--- config.mk ---
export PLATFORM = ihp-sg13g2
export DESIGN_NAME = tx_frame_sched_flat
export DESIGN_NICKNAME = d
export VERILOG_FILES = /design/src/rtl/tx_sched_if.sv /design/src/rtl/tx_frame_sched.sv /design/src/flat_wrapper.sv
export SDC_FILE = /design/constraint.sdc
export NUM_CORES = 1
export LEC_CHECK = 0
export ABC_AREA = 1
export BUFFER_PORTS_ARGS = -buffer_cell sg13g2_buf_2
export CORE_UTILIZATION = 50
export CTS_BUF_LIST = sg13g2_buf_8
export DETAILED_ROUTE_END_ITERATION = 12
export PLACE_DENSITY_LB_ADDON = 0.08
export SYNTH_ARGS = -nofsm -noshare
export SYNTH_HDL_FRONTEND = slang
export SYNTH_SLANG_ARGS = --single-unit
--- constraint.sdc ---
create_clock -name clk156 -period 1.78 [get_ports clk156]
set_input_delay 0.267 -clock clk156 [delete_from_list [all_inputs] [get_ports clk156]]
set_output_delay 0.267 -clock clk156 [all_outputs]
set_load 0.01 [all_outputs]
--- src/rtl/tx_sched_if.sv ---
// Queue-side and tx_cgmii-side signals of the TX frame scheduler.
// master = scheduler, slave = queue FIFOs / tx_cgmii datapath.
interface tx_sched_if;
  logic        q0_req;
  logic        q1_req;
  logic [15:0] q0_len;
  logic [15:0] q1_len;
  logic [1:0]  q_grant;
  logic        fifo_rd;
  logic        rts;
  logic        tx_dvld;
  logic [1:0]  q_done;
  logic [15:0] pkt_len;
  logic        len_err;
  logic        busy;

  modport master (
    input  q0_req, q1_req, q0_len, q1_len,
    output q_grant, fifo_rd, rts, tx_dvld, q_done, pkt_len, len_err, busy
  );

  modport slave (
    output q0_req, q1_req, q0_len, q1_len,
    input  q_grant, fifo_rd, rts, tx_dvld, q_done, pkt_len, len_err, busy
  );
endinterface

--- src/rtl/tx_frame_sched.sv ---
// Round-robin two-queue TX frame scheduler with speed-mode beat pacing, IPG and bad-length drop.
// Optional per-queue/drop statistics counters are compiled in with TX_SCHED_STATS_EN.
module tx_frame_sched #(
  parameter int IPG_BEATS = 1,
  parameter int MIN_BYTES = 64,
  parameter int MAX_BYTES = 9600
) (
  input  logic        clk156,
  input  logic        rst,
  input  logic        mode_100G,
  input  logic        mode_50G,
  input  logic        mode_40G,
  input  logic        mode_25G,
  input  logic        sched_en,
`ifdef TX_SCHED_STATS_EN
  input  logic        stats_clr,
  output logic [31:0] q0_frm_cnt,
  output logic [31:0] q1_frm_cnt,
  output logic [31:0] drop_cnt,
`endif
  tx_sched_if.master  bus
);

  typedef enum logic [2:0] {IDLE, ARB, START, DATA, DROP, DONE, GAP} state_t;

  localparam logic [15:0] MIN_L = 16'(MIN_BYTES);
  localparam logic [15:0] MAX_L = 16'(MAX_BYTES);
  localparam logic [5:0]  IPG_L = 6'(IPG_BEATS);

  state_t      state;
  logic        last_q1;   // queue served last; reset value lets q0 win the first tie
  logic        owner;
  logic [11:0] nb;
  logic [1:0]  pm1;       // beat period minus one, frozen for the whole frame
  logic [1:0]  phase;
  logic [5:0]  gap_cnt;

  logic        pick_q1;
  logic [15:0] sel_len;
  logic [11:0] nb_init;
  logic [1:0]  mode_pm1;
  logic [5:0]  gap_len;
  logic        len_ok;

  always_comb begin
    pick_q1 = bus.q1_req && (!bus.q0_req || !last_q1);
    sel_len = pick_q1 ? bus.q1_len : bus.q0_len;
    nb_init = 12'((17'(sel_len) + 17'd31) >> 5);
    len_ok  = (bus.pkt_len >= MIN_L) && (bus.pkt_len <= MAX_L);

    mode_pm1 = 2'd3;
    if (mode_100G)                 mode_pm1 = 2'd0;
    else if (mode_50G || mode_40G) mode_pm1 = 2'd1;
    else if (mode_25G)             mode_pm1 = 2'd3;

    case (pm1)
      2'd1:    gap_len = IPG_L << 1;
      2'd3:    gap_len = IPG_L << 2;
      default: gap_len = IPG_L;
    endcase
  end

  always_ff @(posedge clk156) begin
    if (rst) begin
      state       <= IDLE;
      last_q1     <= 1'b1;
      owner       <= 1'b0;
      nb          <= '0;
      pm1         <= '0;
      phase       <= '0;
      gap_cnt     <= '0;
      bus.q_grant <= '0;
      bus.fifo_rd <= 1'b0;
      bus.rts     <= 1'b0;
      bus.tx_dvld <= 1'b0;
      bus.q_done  <= '0;
      bus.pkt_len <= '0;
      bus.len_err <= 1'b0;
      bus.busy    <= 1'b0;
    end else begin
      // NOTE: pulse outputs default low here and are raised below only in the cycle they belong to.
      bus.rts     <= 1'b0;
      bus.q_done  <= '0;
      bus.len_err <= 1'b0;

      case (state)
        IDLE: begin
          if (sched_en && (bus.q0_req || bus.q1_req)) begin
            owner       <= pick_q1;
            last_q1     <= pick_q1;
            bus.q_grant <= pick_q1 ? 2'b10 : 2'b01;
            bus.pkt_len <= sel_len;
            nb          <= nb_init;
            bus.busy    <= 1'b1;
            state       <= ARB;
          end
        end

        ARB: begin
          pm1   <= mode_pm1;
          phase <= '0;
          if (len_ok) begin
            bus.rts <= 1'b1;
            state   <= START;
          end else begin
            bus.len_err <= 1'b1;
            bus.fifo_rd <= (nb != 12'd0);
            state       <= DROP;
          end
        end

        START: begin
          bus.fifo_rd <= 1'b1;
          bus.tx_dvld <= 1'b1;
          state       <= DATA;
        end

        DATA: begin
          if (bus.fifo_rd) nb <= nb - 12'd1;
          if (bus.fifo_rd && nb == 12'd1) begin
            bus.fifo_rd <= 1'b0;
            bus.tx_dvld <= 1'b0;
            bus.q_grant <= '0;
            bus.q_done  <= owner ? 2'b10 : 2'b01;
            state       <= DONE;
          end else if (phase == pm1) begin
            bus.fifo_rd <= 1'b1;
            bus.tx_dvld <= 1'b1;
            phase       <= '0;
          end else begin
            bus.fifo_rd <= 1'b0;
            bus.tx_dvld <= 1'b0;
            phase       <= phase + 2'd1;
          end
        end

        DROP: begin
          if (bus.fifo_rd && nb != 12'd1) begin
            nb <= nb - 12'd1;
          end else begin
            bus.fifo_rd <= 1'b0;
            bus.q_grant <= '0;
            bus.q_done  <= owner ? 2'b10 : 2'b01;
            state       <= DONE;
          end
        end

        DONE: begin
          if (IPG_BEATS == 0) begin
            bus.busy <= 1'b0;
            state    <= IDLE;
          end else begin
            gap_cnt <= gap_len - 6'd1;
            state   <= GAP;
          end
        end

        GAP: begin
          if (gap_cnt == 6'd0) begin
            bus.busy <= 1'b0;
            state    <= IDLE;
          end else begin
            gap_cnt <= gap_cnt - 6'd1;
          end
        end

        default: state <= IDLE;
      endcase
    end
  end

`ifdef TX_SCHED_STATS_EN
  logic drop_pend;  // marks the frame in flight as dropped until its q_done

  always_ff @(posedge clk156) begin
    if (rst) begin
      drop_pend <= 1'b0;
    end else if (bus.len_err) begin
      drop_pend <= 1'b1;
    end else if (|bus.q_done) begin
      drop_pend <= 1'b0;
    end
  end

  always_ff @(posedge clk156) begin
    if (rst || stats_clr) begin
      q0_frm_cnt <= '0;
      q1_frm_cnt <= '0;
      drop_cnt   <= '0;
    end else begin
      if (bus.q_done[0] && !drop_pend) q0_frm_cnt <= q0_frm_cnt + 32'd1;
      if (bus.q_done[1] && !drop_pend) q1_frm_cnt <= q1_frm_cnt + 32'd1;
      if (bus.len_err)                 drop_cnt   <= drop_cnt + 32'd1;
    end
  end
`endif

endmodule
--- src/flat_wrapper.sv ---
// flat-port wrapper written by rule: the top's interface ports become plain ports
module tx_frame_sched_flat 
#(
  parameter int IPG_BEATS = 1,
  parameter int MIN_BYTES = 64,
  parameter int MAX_BYTES = 9600
)
  (clk156, rst, mode_100G, mode_50G, mode_40G, mode_25G, sched_en, bus_q0_req, bus_q1_req, bus_q0_len, bus_q1_len, bus_q_grant, bus_fifo_rd, bus_rts, bus_tx_dvld, bus_q_done, bus_pkt_len, bus_len_err, bus_busy);
  tx_sched_if bus_i ();
  input  logic clk156;
  input  logic rst;
  input  logic mode_100G;
  input  logic mode_50G;
  input  logic mode_40G;
  input  logic mode_25G;
  input  logic sched_en;
  input wire logic [$bits(bus_i.q0_req)-1:0] bus_q0_req;
  input wire logic [$bits(bus_i.q1_req)-1:0] bus_q1_req;
  input wire logic [$bits(bus_i.q0_len)-1:0] bus_q0_len;
  input wire logic [$bits(bus_i.q1_len)-1:0] bus_q1_len;
  output wire logic [$bits(bus_i.q_grant)-1:0] bus_q_grant;
  output wire logic [$bits(bus_i.fifo_rd)-1:0] bus_fifo_rd;
  output wire logic [$bits(bus_i.rts)-1:0] bus_rts;
  output wire logic [$bits(bus_i.tx_dvld)-1:0] bus_tx_dvld;
  output wire logic [$bits(bus_i.q_done)-1:0] bus_q_done;
  output wire logic [$bits(bus_i.pkt_len)-1:0] bus_pkt_len;
  output wire logic [$bits(bus_i.len_err)-1:0] bus_len_err;
  output wire logic [$bits(bus_i.busy)-1:0] bus_busy;
  assign bus_i.q0_req = bus_q0_req;
  assign bus_i.q1_req = bus_q1_req;
  assign bus_i.q0_len = bus_q0_len;
  assign bus_i.q1_len = bus_q1_len;
  assign bus_q_grant = bus_i.q_grant;
  assign bus_fifo_rd = bus_i.fifo_rd;
  assign bus_rts = bus_i.rts;
  assign bus_tx_dvld = bus_i.tx_dvld;
  assign bus_q_done = bus_i.q_done;
  assign bus_pkt_len = bus_i.pkt_len;
  assign bus_len_err = bus_i.len_err;
  assign bus_busy = bus_i.busy;
  tx_frame_sched #(.IPG_BEATS(IPG_BEATS), .MIN_BYTES(MIN_BYTES), .MAX_BYTES(MAX_BYTES)) u_core (.clk156(clk156), .rst(rst), .mode_100G(mode_100G), .mode_50G(mode_50G), .mode_40G(mode_40G), .mode_25G(mode_25G), .sched_en(sched_en), .bus(bus_i));
endmodule
Yosys cells after proc, flatten, opt, wreduce, memory -nomap -nowiden. Cells that the tools add are included.

Add/sub/neg operators: 5. $lt $le $gt $ge: 2. Equality and inequality tests: 20. Multiplexer cells: 39. Bitwise gates (word level): 1. Reduce and logical (&&, ||, !) cells: 28.

Operators by type and width (number): $mux W12 (3); $pmux W12 S3 (1); $mux W2 (11); $pmux W3 S7 (1); $add A16 B5 Y17 const B (1); $ge A16 B7 Y1 const B (1); $le A16 B14 Y1 const B (1); $mux W16 (1); $mux W3 (5); $eq A12 B1 Y1 const B (1); $ne A12 B1 Y1 const B (1); $pmux W6 S2 (1); $reduce_and A4 Y1 (3); $reduce_bool A12 Y1 (1); $sub A12 B1 Y12 const B (1); $ne A2 B1 Y1 const B (5); $eq A3 B3 Y1 const B (3); $mux W1 (8); $ne A2 B2 Y1 const B (4); $pmux W2 S2 (2); $reduce_bool A2 Y1 (4); $eq A3 B2 Y1 const B (2); $logic_not A6 Y1 (1); $mux W6 (1); other kinds (21) (32).

Register bits after elaboration: 52. Input bits: 41. Output and inout port bits: 25. Word-level logic and storage cells: 110.

Logic depth before layout (Yosys ltp). Gate-level depths: netlist of the first run.

Depth in word-level cells: 7. Depth in mapped cells: 15. Gate-level depth less buffers: 15.

Worst setup path before layout of the first run. OpenSTA, ideal clock, no wires.

Path kind: input to register. Start point: input bus_q0_req. End point: register u_core.nb[11]. Library setup time: 124 ps. Arrival: 1501 ps. Data required time: 1656 ps. Path slack: 155 ps. Stages: 14. Path through: nand2_2 nand2_2 buf_8 o21ai_1 nor2_1 nand2_2 nand4_1 nor3_2 nand3_1 nor3_2 nand3_1 nand2_1 nand2_2 a21oi_2.

Cells in the longest elaborated chain, start to end: 7.

RTL lines: start: declaration (RTL line flat_wrapper.sv:17) `input wire logic [$bits(bus_i.q0_req)-1:0] bus_q0_req;`; $logic_not A1 Y1 (RTL line tx_frame_sched.sv:46) `pick_q1 = bus.q1_req && (!bus.q0_req || !last_q1);`; $logic_or A1 B1 Y1 (RTL line tx_frame_sched.sv:46); $logic_and A1 B1 Y1 (RTL line tx_frame_sched.sv:46); $mux W16 (RTL line tx_frame_sched.sv:47) `sel_len = pick_q1 ? bus.q1_len : bus.q0_len;`; $add A16 B5 Y17 (RTL line tx_frame_sched.sv:48) `nb_init = 12'((17'(sel_len) + 17'd31) >> 5);`; $mux W12 (RTL line tx_frame_sched.sv:88) `if (sched_en && (bus.q0_req || bus.q1_req)) begin`; $pmux W12 S3 (RTL line tx_frame_sched.sv:86) `case (state)`; end signal: assignment (RTL line tx_frame_sched.sv:93) `nb <= nb_init;`; end signal: assignment (RTL line tx_frame_sched.sv:119) `if (bus.fifo_rd) nb <= nb - 12'd1;`; end signal: assignment (RTL line tx_frame_sched.sv:139) `nb <= nb - 12'd1;`; end: declaration (RTL line tx_frame_sched.sv:33) `logic [11:0] nb;`.

Several ways; a longest one is shown, not always the timed one. The select of a mux whose other input is x is not followed. A chain may end at the register's enable or synchronous reset.

Worst setup path in the final report of the first run.
Start point: register u_core.last_q1. End point: register u_core.nb[8].

Cells in the longest elaborated chain, start to end: 7.

RTL lines: start: declaration (RTL line tx_frame_sched.sv:31) `logic last_q1;`; start signal: assignment (RTL line tx_frame_sched.sv:90) `last_q1 <= pick_q1;`; $logic_not A1 Y1 (RTL line tx_frame_sched.sv:46); $logic_or A1 B1 Y1 (RTL line tx_frame_sched.sv:46); $logic_and A1 B1 Y1 (RTL line tx_frame_sched.sv:46); $mux W16 (RTL line tx_frame_sched.sv:47); $add A16 B5 Y17 (RTL line tx_frame_sched.sv:48); $mux W12 (RTL line tx_frame_sched.sv:88); $pmux W12 S3 (RTL line tx_frame_sched.sv:86).

No other way between the ends. The select of a mux whose other input is x is not followed.

==> run metrics, run 1 <==
status=completed; hold crit path type=in -> reg; total CTS buffers=9; Die ar.=19,800 µm²; root buffer cell=buf_8; P_leak=264 nW; Syn Area/Cell=13.8 µm²; synthesis-to-finish area growth=25.9%; crit end category=flip-flop; initial antenna violation count=0; Gate Count Post-Synth=403; Die W=141 µm; register area share after synthesis=45.7%; Ys Warns=1; DRT Wirelength=11.2 mm; CP Max Fanout=7; fin crit share=98.0%; PortBufs=64; gr ovfl total=0; Maximum Capacitance Violations=0; vias in the first global route=2,997; nets@finish=606; Routability Congestion=0.552; Final min period=1740 ps; H-tree depth=3; diode count=0; Setup CP Type=reg -> reg; GRT Total Usage=7.90%; relative slew slack=88.7%; Core Region=10,700 µm²; Ports=66; pre-CTS setup slack=-56.8 ps; finished layout cell area=7010 µm²; routed len/inst=19.7 µm; Post-Syn Area=5570 µm²; worst setup path startpoint=u_core.last_q1; Critical Path Source Type=flip-flop; Post-route DRC=0; achievable clock frequency=573 MHz; Seq cells post-synth=52; layout cell share with drive strength beyond 1=16.2%; vias per cell=5.33; routed via count=3,024; Yosys cell types=30; worst hold margin=235 ps; hold wc startpoint=rst; Tightest Pin Transition=283 ps; Setup-failing EPs final=0; count of final hold-check violations=0; largest net degree at the start of global routing=9; RSZ-0062 raised after global routing=true; placed cell area=6700 µm²; Die Y=141 µm; max-fanout violation count=0; global-route wire length before repair=17.7 mm; # Taps=0; Peak VDD IR=5120 µV; DR pass1 iterations=4; Cell Pwr Density=618 nW/µm²; final slew viol count=0; Worst-Skew Late Latency=170 ps; DP HPWL=9.21 mm; post-route setup slack=35.6 ps; Clock Pin Slew Worst Setup and Hold Paths=30 ps; CTS tree=built; num rows=27; CP arrival=1790 ps; iteration-0 DRC count of the detailed router=194; clk sinks=52; worst reg2reg path startpoint=u_core.last_q1; Starting Density=51.9%; Worst EP required=1830 ps; clk_skew=2.19 ps; CTS Buffer Depth=2; hold_buf cts=0; Detail Route Antenna Nets=0
## cells in the mapped netlist
| cell type | n | share of area, % |
|---|---|---|
| nand3b_1 | 1 | 0.23 |
| nand2_1 | 47 | 6.1 |
| or3_1 | 1 | 0.23 |
| nor3_1 | 11 | 1.8 |
| a22oi_1 | 1 | 0.19 |
| nand2_2 | 4 | 0.78 |
| buf_1 | 12 | 1.6 |
| a21oi_1 | 56 | 9.1 |
| or2_1 | 2 | 0.33 |
| nand3_1 | 19 | 3.1 |
| buf_2 | 1 | 0.16 |
| nand2b_1 | 22 | 3.6 |
| nand4_1 | 2 | 0.39 |
| nor4_1 | 5 | 0.98 |
| tiehi | 1 | 0.13 |
| inv_1 | 51 | 5.0 |
| nor3_2 | 2 | 0.59 |
| nor2b_1 | 6 | 0.98 |
| a221oi_1 | 7 | 1.8 |
| and2_1 | 1 | 0.16 |
| nor2_2 | 1 | 0.20 |
| o21ai_1 | 49 | 8.0 |
| xor2_1 | 3 | 0.78 |
| xnor2_1 | 6 | 1.6 |
| a21o_1 | 4 | 0.91 |
| buf_8 | 2 | 0.85 |
| nor2_1 | 31 | 4.0 |
| dfrbpq_1 | 52 | 46 |
| a21oi_2 | 1 | 0.26 |
| and3_1 | 2 | 0.46 |
## worst paths after layout
| kind | endpoint | slack [ps] | cells past startpoint |
|---|---|---|---|
| min reg2reg | u_core.bus.q_done[0] | 280 | 1 |
| max reg2reg | u_core.nb[8] | 40 | 15 |
| max | u_core.nb[8] | 40 | 15 |
| min | u_core.pm1[1] | 240 | 2 |
## layer usage
| metal | share of wire (%) | wire (µm) | GRT usage [%] |
|---|---|---|---|
| Metal2 | 52 | 5820 | 19.2 |
| Metal3 | 46 | 5090 | 13.1 |
| Metal4 | 2.2 | 246 | 0 |
| Metal5 | 0 | 0 | 0 |
## registers in the layout, summed over array words and instances (netlist names)
register and flops:
u_core.bus.busy 1, u_core.bus.fifo_rd 1, u_core.bus.len_err 1, u_core.bus.pkt_len 16, u_core.bus.q_done 2, u_core.bus.q_grant 2, u_core.bus.rts 1, u_core.bus.tx_dvld 1
u_core.gap_cnt 6, u_core.last_q1 1, u_core.nb 12, u_core.owner 1, u_core.phase 2, u_core.pm1 2, u_core.state 3
## placed cells by master, fill, tap and decap left out, drive strengths merged, types with 2 or more instances in the layout
cell      n
nand2b   22
buf     124
nand4     2
nand3    19
nor2     32
or2       2
nor4      5
nor3     13
dfrbpq   52
nor2b     6
o21ai    49
a221oi    7
tiehi    52
and3      2
a21o      4
inv      55
nand2    51
xnor2     6
xor2      3
a21oi    57
## final cells by class
class	count	area, µm²
multi-input combinational	284	2610
clock inverter	4	21.8
timing repair buffer	115	960
sequential	52	2550
fill	585	3720
clock buffer	9	212
inverter	51	278
tie	52	377
## cells by family (layout without fill, tap and decap cells)
family | after synthesis | in the layout | synth area share [%]
other cells | 1 | 52 | 0.130
simple gates | 157 | 157 | 23.9
compound gates | 118 | 118 | 20.3
xor+xnor | 9 | 9 | 2.35
buf+inv | 66 | 179 | 7.56
flops | 52 | 52 | 45.7
## critical path, stage by stage, from the launching register on
cell and delay (ps):
dfrbpq_2 180, nand2_2 40, nand2_2 90, buf_2 100, nand2b_1 50, nand2_2 50
nor2b_2 100, nand2_2 40, nand4_1 160, nor3_2 160, buf_1 110, nand4_1 140
buf_1 110, xor2_1 110, o21ai_1 110, a21oi_1 70
## metrics by stage
stage / setup TNS, ps / total power, mW / util (%) / cells
floorplan: 0 / 3.19 / - / 454
global placement: 0 / 3.61 / 62.5 / 547
detailed placement: -189 / 3.67 / 62.5 / 547
CTS: 0 / 4.34 / 64.7 / 560
global route: -149 / 4.64 / 65.3 / 567
finish: 0 / 4.33 / 65.3 / 567
## power by group
group	internal [mW]	total [mW]	switching, mW
combinational	0.579	1.49	0.914
clock	0.379	0.669	0.290
sequential	2.01	2.17	0.160
total	2.97	4.33	1.36
## timing repair
item	4_1_cts	5_1_grt
setup buffers	0	7
gates resized for setup	0	7
endpoints found under the setup margin	0	3
Note: power is estimated with default switching activity, not from simulation.
==> run 2, diff against run 1 <==
--- a/config.mk
+++ b/config.mk
@@ -5,9 +5,8 @@
 export SDC_FILE = /design/constraint.sdc
 export NUM_CORES = 1
 export LEC_CHECK = 0
-export ABC_AREA = 1
 export BUFFER_PORTS_ARGS = -buffer_cell sg13g2_buf_2
-export CORE_UTILIZATION = 50
+export CORE_UTILIZATION = 35
 export CTS_BUF_LIST = sg13g2_buf_8
 export DETAILED_ROUTE_END_ITERATION = 12
 export PLACE_DENSITY_LB_ADDON = 0.08
==> run 2 against run 1 <==
Effect of this change: final cell count down 2.6%; fmax up 22%; sequential power about the same; combinational power up 5%; sequential share of layout area down 1.6 points; critical path depth down 8; clock power up 2%; clock-buffer cell count unchanged; global-route usage down 1.2 points; flip-flop and latch count unchanged; critical path type unchanged; largest cell class unchanged.
==> run metrics, run 2 <==
vias per cell=5.90 (+11%); total CTS buffers=9 (unchanged); relative slew slack=86.9% (-1.8 points); commonest non-fill, non-tap cell in the layout=buf_2; max-fanout violation count=0 (unchanged); Setup-failing EPs final=0 (unchanged); Yosys cell types=35 (+17%); most common cell in the netlist=nor2_1; Die Y=169 µm (+20%); clk sinks=52 (unchanged); largest net degree at the start of global routing=9 (unchanged); P_leak=668 nW (+150%); Post-synth top cells=nor2_1, dfrbpq_1, a21oi_1; achievable clock frequency=700 MHz (+22%); Seq cells post-synth=52 (unchanged); placed cell area=7100 µm² (+5.8%); Routability Congestion=0.580 (+4.9%); fin crit share=80.3% (-18 points); synthesis-to-finish area growth=16.2%; H-tree depth=3 (unchanged); vias in the first global route=3,446 (+15%); setup bufs post-CTS=0 (unchanged); predominant post-synthesis flop cell=dfrbpq_1; clk_skew=2.82 ps (+0.626 ps); Starting Density=35.6% (-16 points); Worst EP required=1820 ps (about the same); Metal4 WL=215 µm (-13%); Cell Pwr Density=602 nW/µm² (-2.6%); Clock Pin Slew Worst Setup and Hold Paths=30 ps (about the same); CP Max Fanout=6 (-1); gr ovfl total=0 (unchanged); num rows=35 (+30%); DR pass1 iterations=4 (unchanged); Gate Count Post-Synth=427 (+6.0%); final slew viol count=0 (unchanged); Inst Count DP=539 (-1.5%); top flop regs=u_core.bus.pkt_len: 16 flops, u_core.nb: 12 flops, u_core.gap_cnt: 6 flops; routed via count=3,259 (+7.8%); Post-route DRC=0 (unchanged); Detail Route Antenna Nets=0 (unchanged); root buffer cell=buf_8; PortBufs=64 (unchanged); # Taps=0 (unchanged); area leader, netlist=dfrbpq_1; Maximum Capacitance Violations=0 (unchanged); register area share after synthesis=40.4% (-5.4 points); DP HPWL=11.1 mm (+21%); Largest Register=u_core.bus.pkt_len; Syn Area/Cell=14.8 µm² (+6.9%); number of gates resized after CTS=0 (unchanged); Core Region=17,700 µm² (+65%); routed len/inst=25.1 µm (+27%); Peak VDD IR=7680 µV (+50%); GRT Total Usage=6.73% (-1.2 points); Non-Filler Instances=552 (-2.6%); crit end category=flip-flop; nets@finish=591 (-2.5%); status=completed; RSZ-0062 raised after global routing=false; Setup CP Type=reg -> reg; CTS Buffer Depth=2 (unchanged); Die W=169 µm (+20%); layout cell share with drive strength beyond 1=15.8% (-0.46 points); Ys Warns=1 (unchanged); FILL cells=1,154 (+97%); Ports=66 (unchanged); final core occ=41.4% (-24 points); finished layout cell area=7330 µm² (+4.6%); diode count=0 (unchanged); Worst-Skew Late Latency=180 ps (about the same); Metal3 WL post-DR=6.17 mm (+21%); Tightest Pin Transition=328 ps (+44.7 ps); max FFs per register=16 (unchanged); Die ar.=28,600 µm² (+45%); hold_buf cts=0 (unchanged); iteration-0 DRC count of the detailed router=178 (-8.2%); hold crit path type=in -> reg; post-synth top area share=40.4% (-5.4 points); Post-Syn Area=6310 µm² (+13%); area of the multi-input gates=3280 µm² (+26%); CTS tree=built; global-route wire length before repair=21.8 mm (+23%); setup TNS=0 ps (unchanged); Synth area leaders=dfrbpq_1, nor2_1, a21oi_1; FF/Latch Area=2550 µm² (about the same); Metal2 WL=7.44 mm (+28%); Final min period=1430 ps (-316 ps); commonest non-fill, non-tap cells in the layout=buf_2, nor2_1, dfrbpq_1, tiehi, a21oi_1; initial antenna violation count=0 (unchanged); CP arrival=1470 ps (-320 ps); DRT Wirelength=13.8 mm (+24%); Critical Path Source Type=flip-flop; count of final hold-check violations=0 (unchanged)
[run 2: where the power goes]
| group | total (mW) | internal, mW | switching, mW |
|---|---|---|---|
| Combinational | 1.56 | 0.608 | 0.951 |
| Sequential | 2.17 | 1.99 | 0.177 |
| Clock | 0.681 | 0.379 | 0.302 |
[run 2: per-stage QoR]
step           setup WS [ps]  power, mW  hold slack [ps]
5_1_grt                  194       4.73              272
2_1_floorplan            538       3.33              250
3_5_place_dp             258       3.74              278
6_report                 351       4.41              280
3_3_place_gp             285       3.74              274
4_1_cts                  359       4.45              266
[run 2: cell type report]
class | count | share of cell area (%)
Multi-Input combinational cell | 324 | 44.8
Sequential cell | 52 | 34.8
Timing Repair Buffer | 92 | 10.7
Clock buffer | 9 | 2.90
Inverter | 19 | 1.41
Clock inverter | 4 | 0.297
Tie cell | 52 | 5.15
[run 2: cells by family (layout without fill, tap and decap cells)]
kind of cell    count (synthesis)  count (layout)  share of synthesized area (%)
compound gates                 97              97                           15.2
xor+xnor                       10              10                           2.30
other cells                     1              52                          0.115
buf+inv                        50             124                           7.48
simple gates                  200             200                           29.6
mux                            17              17                           4.89
flops                          52              52                           40.4
[run 2: worst max-delay path: stages (launching register included)]
cell	delay [ps]
dfrbpq_1	210
buf_1	120
nand3b_1	200
o21ai_1	170
a21oi_1	150
nor2_2	150
nand3b_1	130
a221oi_1	150
[run 2: routing by layer]
metal,part of all wire (%),global-route usage (%),vias up
Metal1,-,-,1742
Metal3,45,10.7,42
Metal5,0.043,0,-
Metal2,54,16.7,1473
Metal4,1.6,0.207,2
[run 2: path summary, 6_finish.rpt]
| path | startpoint | endpoint | slack (ps) | cells after the start |
|---|---|---|---|---|
| setup / recovery | u_core.state[2] | u_core.nb[10] | 350 | 7 |
| hold / removal | mode_40G | u_core.pm1[1] | 280 | 4 |
| setup reg to reg | u_core.state[2] | u_core.nb[10] | 350 | 7 |
| hold reg to reg | u_core.owner | u_core.bus.q_done[0] | 280 | 1 |
==> run 3, diff against run 2 <==
==> constraint.sdc (replaced) <==
create_clock -name clk156 -period 1.2 [get_ports clk156]
set_input_delay 0.18 -clock clk156 [delete_from_list [all_inputs] [get_ports clk156]]
set_output_delay 0.18 -clock clk156 [all_outputs]
set_load 0.01 [all_outputs]
==> run 3 against run 2 <==
Effect of this change: the run now ends with negative setup slack unresolved; via count increased by 15%; first-iteration DRC count fell by 7.9%; clock-buffer cell count unchanged; fmax is 18% higher; die area stayed put; wire length rose by 11%; hold slack worse by 79 ps; clock power rose by 48%; utilization is 7.3 points higher; total power increased by 69%; sequential share of layout area down 5.1 points.
==> run metrics, run 3 (synthesis results as in run 2) <==
crit end category=flip-flop; PortBufs=64 (unchanged); crit-path cells=nor4_2 > buf_2 > nand3_1 > buf_1 > nor3_2 > buf_1 > a22oi_1 > a21oi_1; sequential power share=42.7% (-6.5 points); Max stage delay cell, worst path=nor4_2; Sw Ratio=32.1% (-0.33 points); RR Endpoint=u_core.nb[11]; Final min period=1210 ps (-217 ps); reg2reg path depth=8 (+1); global-route wire length before repair=23.7 mm (+8.7%); max-fanout violation count=0 (unchanged); hold crit path type=in -> reg; Non-Filler Instances=690 (+25%); fin crit share=101% (+21 points); relative slew slack=92.6% (+5.7 points); iteration-0 DRC count of the detailed router=164 (-7.9%); largest net degree at the start of global routing=9 (unchanged); CTS Buffer Depth=2 (unchanged); worst reg2reg path startpoint=u_core.nb[7]; hold wc startpoint=mode_100G; Setup-failing EPs final=6 (+6); commonest non-fill, non-tap cells in the layout=buf_1, buf_2, nor2_1, tiehi, dfrbpq_1; commonest non-fill, non-tap cell in the layout=buf_1; CP bufs+invs=3 (+2); num rows=35 (unchanged); Largest stage delay, worst path=200 ps (about the same); Post-route DRC=0 (unchanged); Worst-Skew Late Latency=170 ps (about the same); clk sinks=52 (unchanged); routed len/inst=22.2 µm (-11%); Inst Count DP=656 (+22%); CP arrival=1260 ps (-210 ps); top flop regs=u_core.bus.pkt_len: 16 flops, u_core.nb: 12 flops, u_core.gap_cnt: 6 flops; Psw=2.40 mW (+68%); CTS tree=built; Cell Pwr Density=867 nW/µm² (+44%); failing checks=negative setup slack; H-tree depth=3 (unchanged); Starting Density=35.6% (unchanged); hold depth=4 (unchanged); Detail Route Antenna Nets=0 (unchanged); Power Internal=5.07 mW (+70%); DP HPWL=12.5 mm (+12%); Core Region=17,700 µm² (unchanged); vias per cell=5.44 (-7.9%); Reg2Reg Setup Slack=-10 ps (-360 ps); P_leak=605 nW (-9.4%); achievable clock frequency=825 MHz (+18%); worst hold margin=201 ps (-78.9 ps); combinational group share of total power=43.8% (+8.5 points); diode count=0 (unchanged); max FFs per register=16 (unchanged); routed via count=3,752 (+15%); Metal2 WL=8.58 mm (+15%); CP Max Fanout=3 (-3); Largest Register=u_core.bus.pkt_len; RSZ-0062 raised after global routing=true; post-route setup slack=-11.9 ps (-363 ps); Critical Path Source Type=flip-flop; GRT Total Usage=7.26% (+0.53 points); most numerous cell on the critical path=buf_1; Peak VDD IR=7830 µV (+1.9%); Tightest Pin Transition=186 ps (-142 ps); Die Y=169 µm (unchanged); root buffer cell=buf_8; layout cell share with drive strength beyond 1=21.7% (+6.0 points); Ports=66 (unchanged); count of final hold-check violations=0 (unchanged); final slew viol count=0 (unchanged); # Taps=0 (unchanged); Die ar.=28,600 µm² (unchanged); Routability Congestion=0.603 (+4.0%); DR pass1 iterations=4 (unchanged); nets@finish=729 (+23%); Hold Path Sink=u_core.pm1[0]; Maximum Capacitance Violations=0 (unchanged); DRT Wirelength=15.3 mm (+11%); Metal3 WL post-DR=6.45 mm (+4.5%); vias in the first global route=3,808 (+11%); hold_buf cts=0 (unchanged); Worst EP required=1250 ps (-570 ps); total CTS buffers=9 (unchanged); Clock Pin Slew Worst Setup and Hold Paths=30 ps (about the same); synthesis-to-finish area growth=36.6%; largest delay contributor family on the critical path=simple AND/OR/NAND/NOR gates; clk_skew=2.57 ps (-0.243 ps); gr ovfl total=0 (unchanged); Die W=169 µm (unchanged); initial antenna violation count=0 (unchanged); clock share of power=13.5% (-1.9 points); status=complete, but fails checks; Metal4 WL=263 µm (+22%); Tot Pwr=7.47 mW (+69%); Setup CP Type=reg -> reg
run 3: power groups by stage:
stage	registers (mW)	clock network, mW	logic, mW
after floorplan	3.21	0	1.73
after global placement	3.18	0	2.89
after detailed placement	3.18	0	2.91
after CTS	3.17	1.06	3.02
after global routing	3.23	1.12	3.64
final	3.19	1.01	3.27
run 3: final cells by class:
type | count | area (µm²)
clock inverter | 4 | 21.8
clock buffer | 9 | 212
fill | 1086 | 9100
inverter | 19 | 103
multi-input combinational | 324 | 3400
tie | 52 | 377
timing repair buffer | 230 | 1940
sequential | 52 | 2560
run 3: routing by layer:
layer	GRT usage (%)	vias up	part of all wire, %
Metal3	11.2	53	42
Metal1	-	2021	-
Metal5	0	-	0.14
Metal4	0	4	1.7
Metal2	18.7	1674	56
run 3: worst max path at each step:
stage,from,end,slack [ps],depth (start not counted)
4_1_cts,u_core.nb[4],u_core.bus.fifo_rd,-20,7
6_report,u_core.nb[7],u_core.nb[11],-10,8
2_1_floorplan,u_core.nb[5],u_core.nb[4],10,8
5_1_grt,u_core.nb[7],u_core.nb[11],-110,8
3_3_place_gp,u_core.state[0],u_core.nb[7],-110,6
3_5_place_dp,bus_q0_req,u_core.bus.pkt_len[6],-140,9
run 3: repair_timing:
item                                    4_1_cts  5_1_grt
pin swaps                                     9       38
setup buffers                                 8       13
gates resized for setup                      12       34
endpoints found under the setup margin       21       37
run 3: through the flow:
stage               util, %  cell area, µm²  setup TNS (ps)  worst slack [ps]
floorplan                 -            6680               0              13.2
global placement       45.4            8040           -1430              -106
detailed placement     45.4            8040           -1490              -136
CTS                    47.3            8380           -23.0             -18.8
global route           48.7            8620           -1550              -106
finish                 48.7            8620           -41.8             -11.9
run 3: tightest hold or removal path, cell delays in order:
cell and delay [ps]:
buf_2 60, nor2_1 30, a21oi_1 40, nor2_1 30
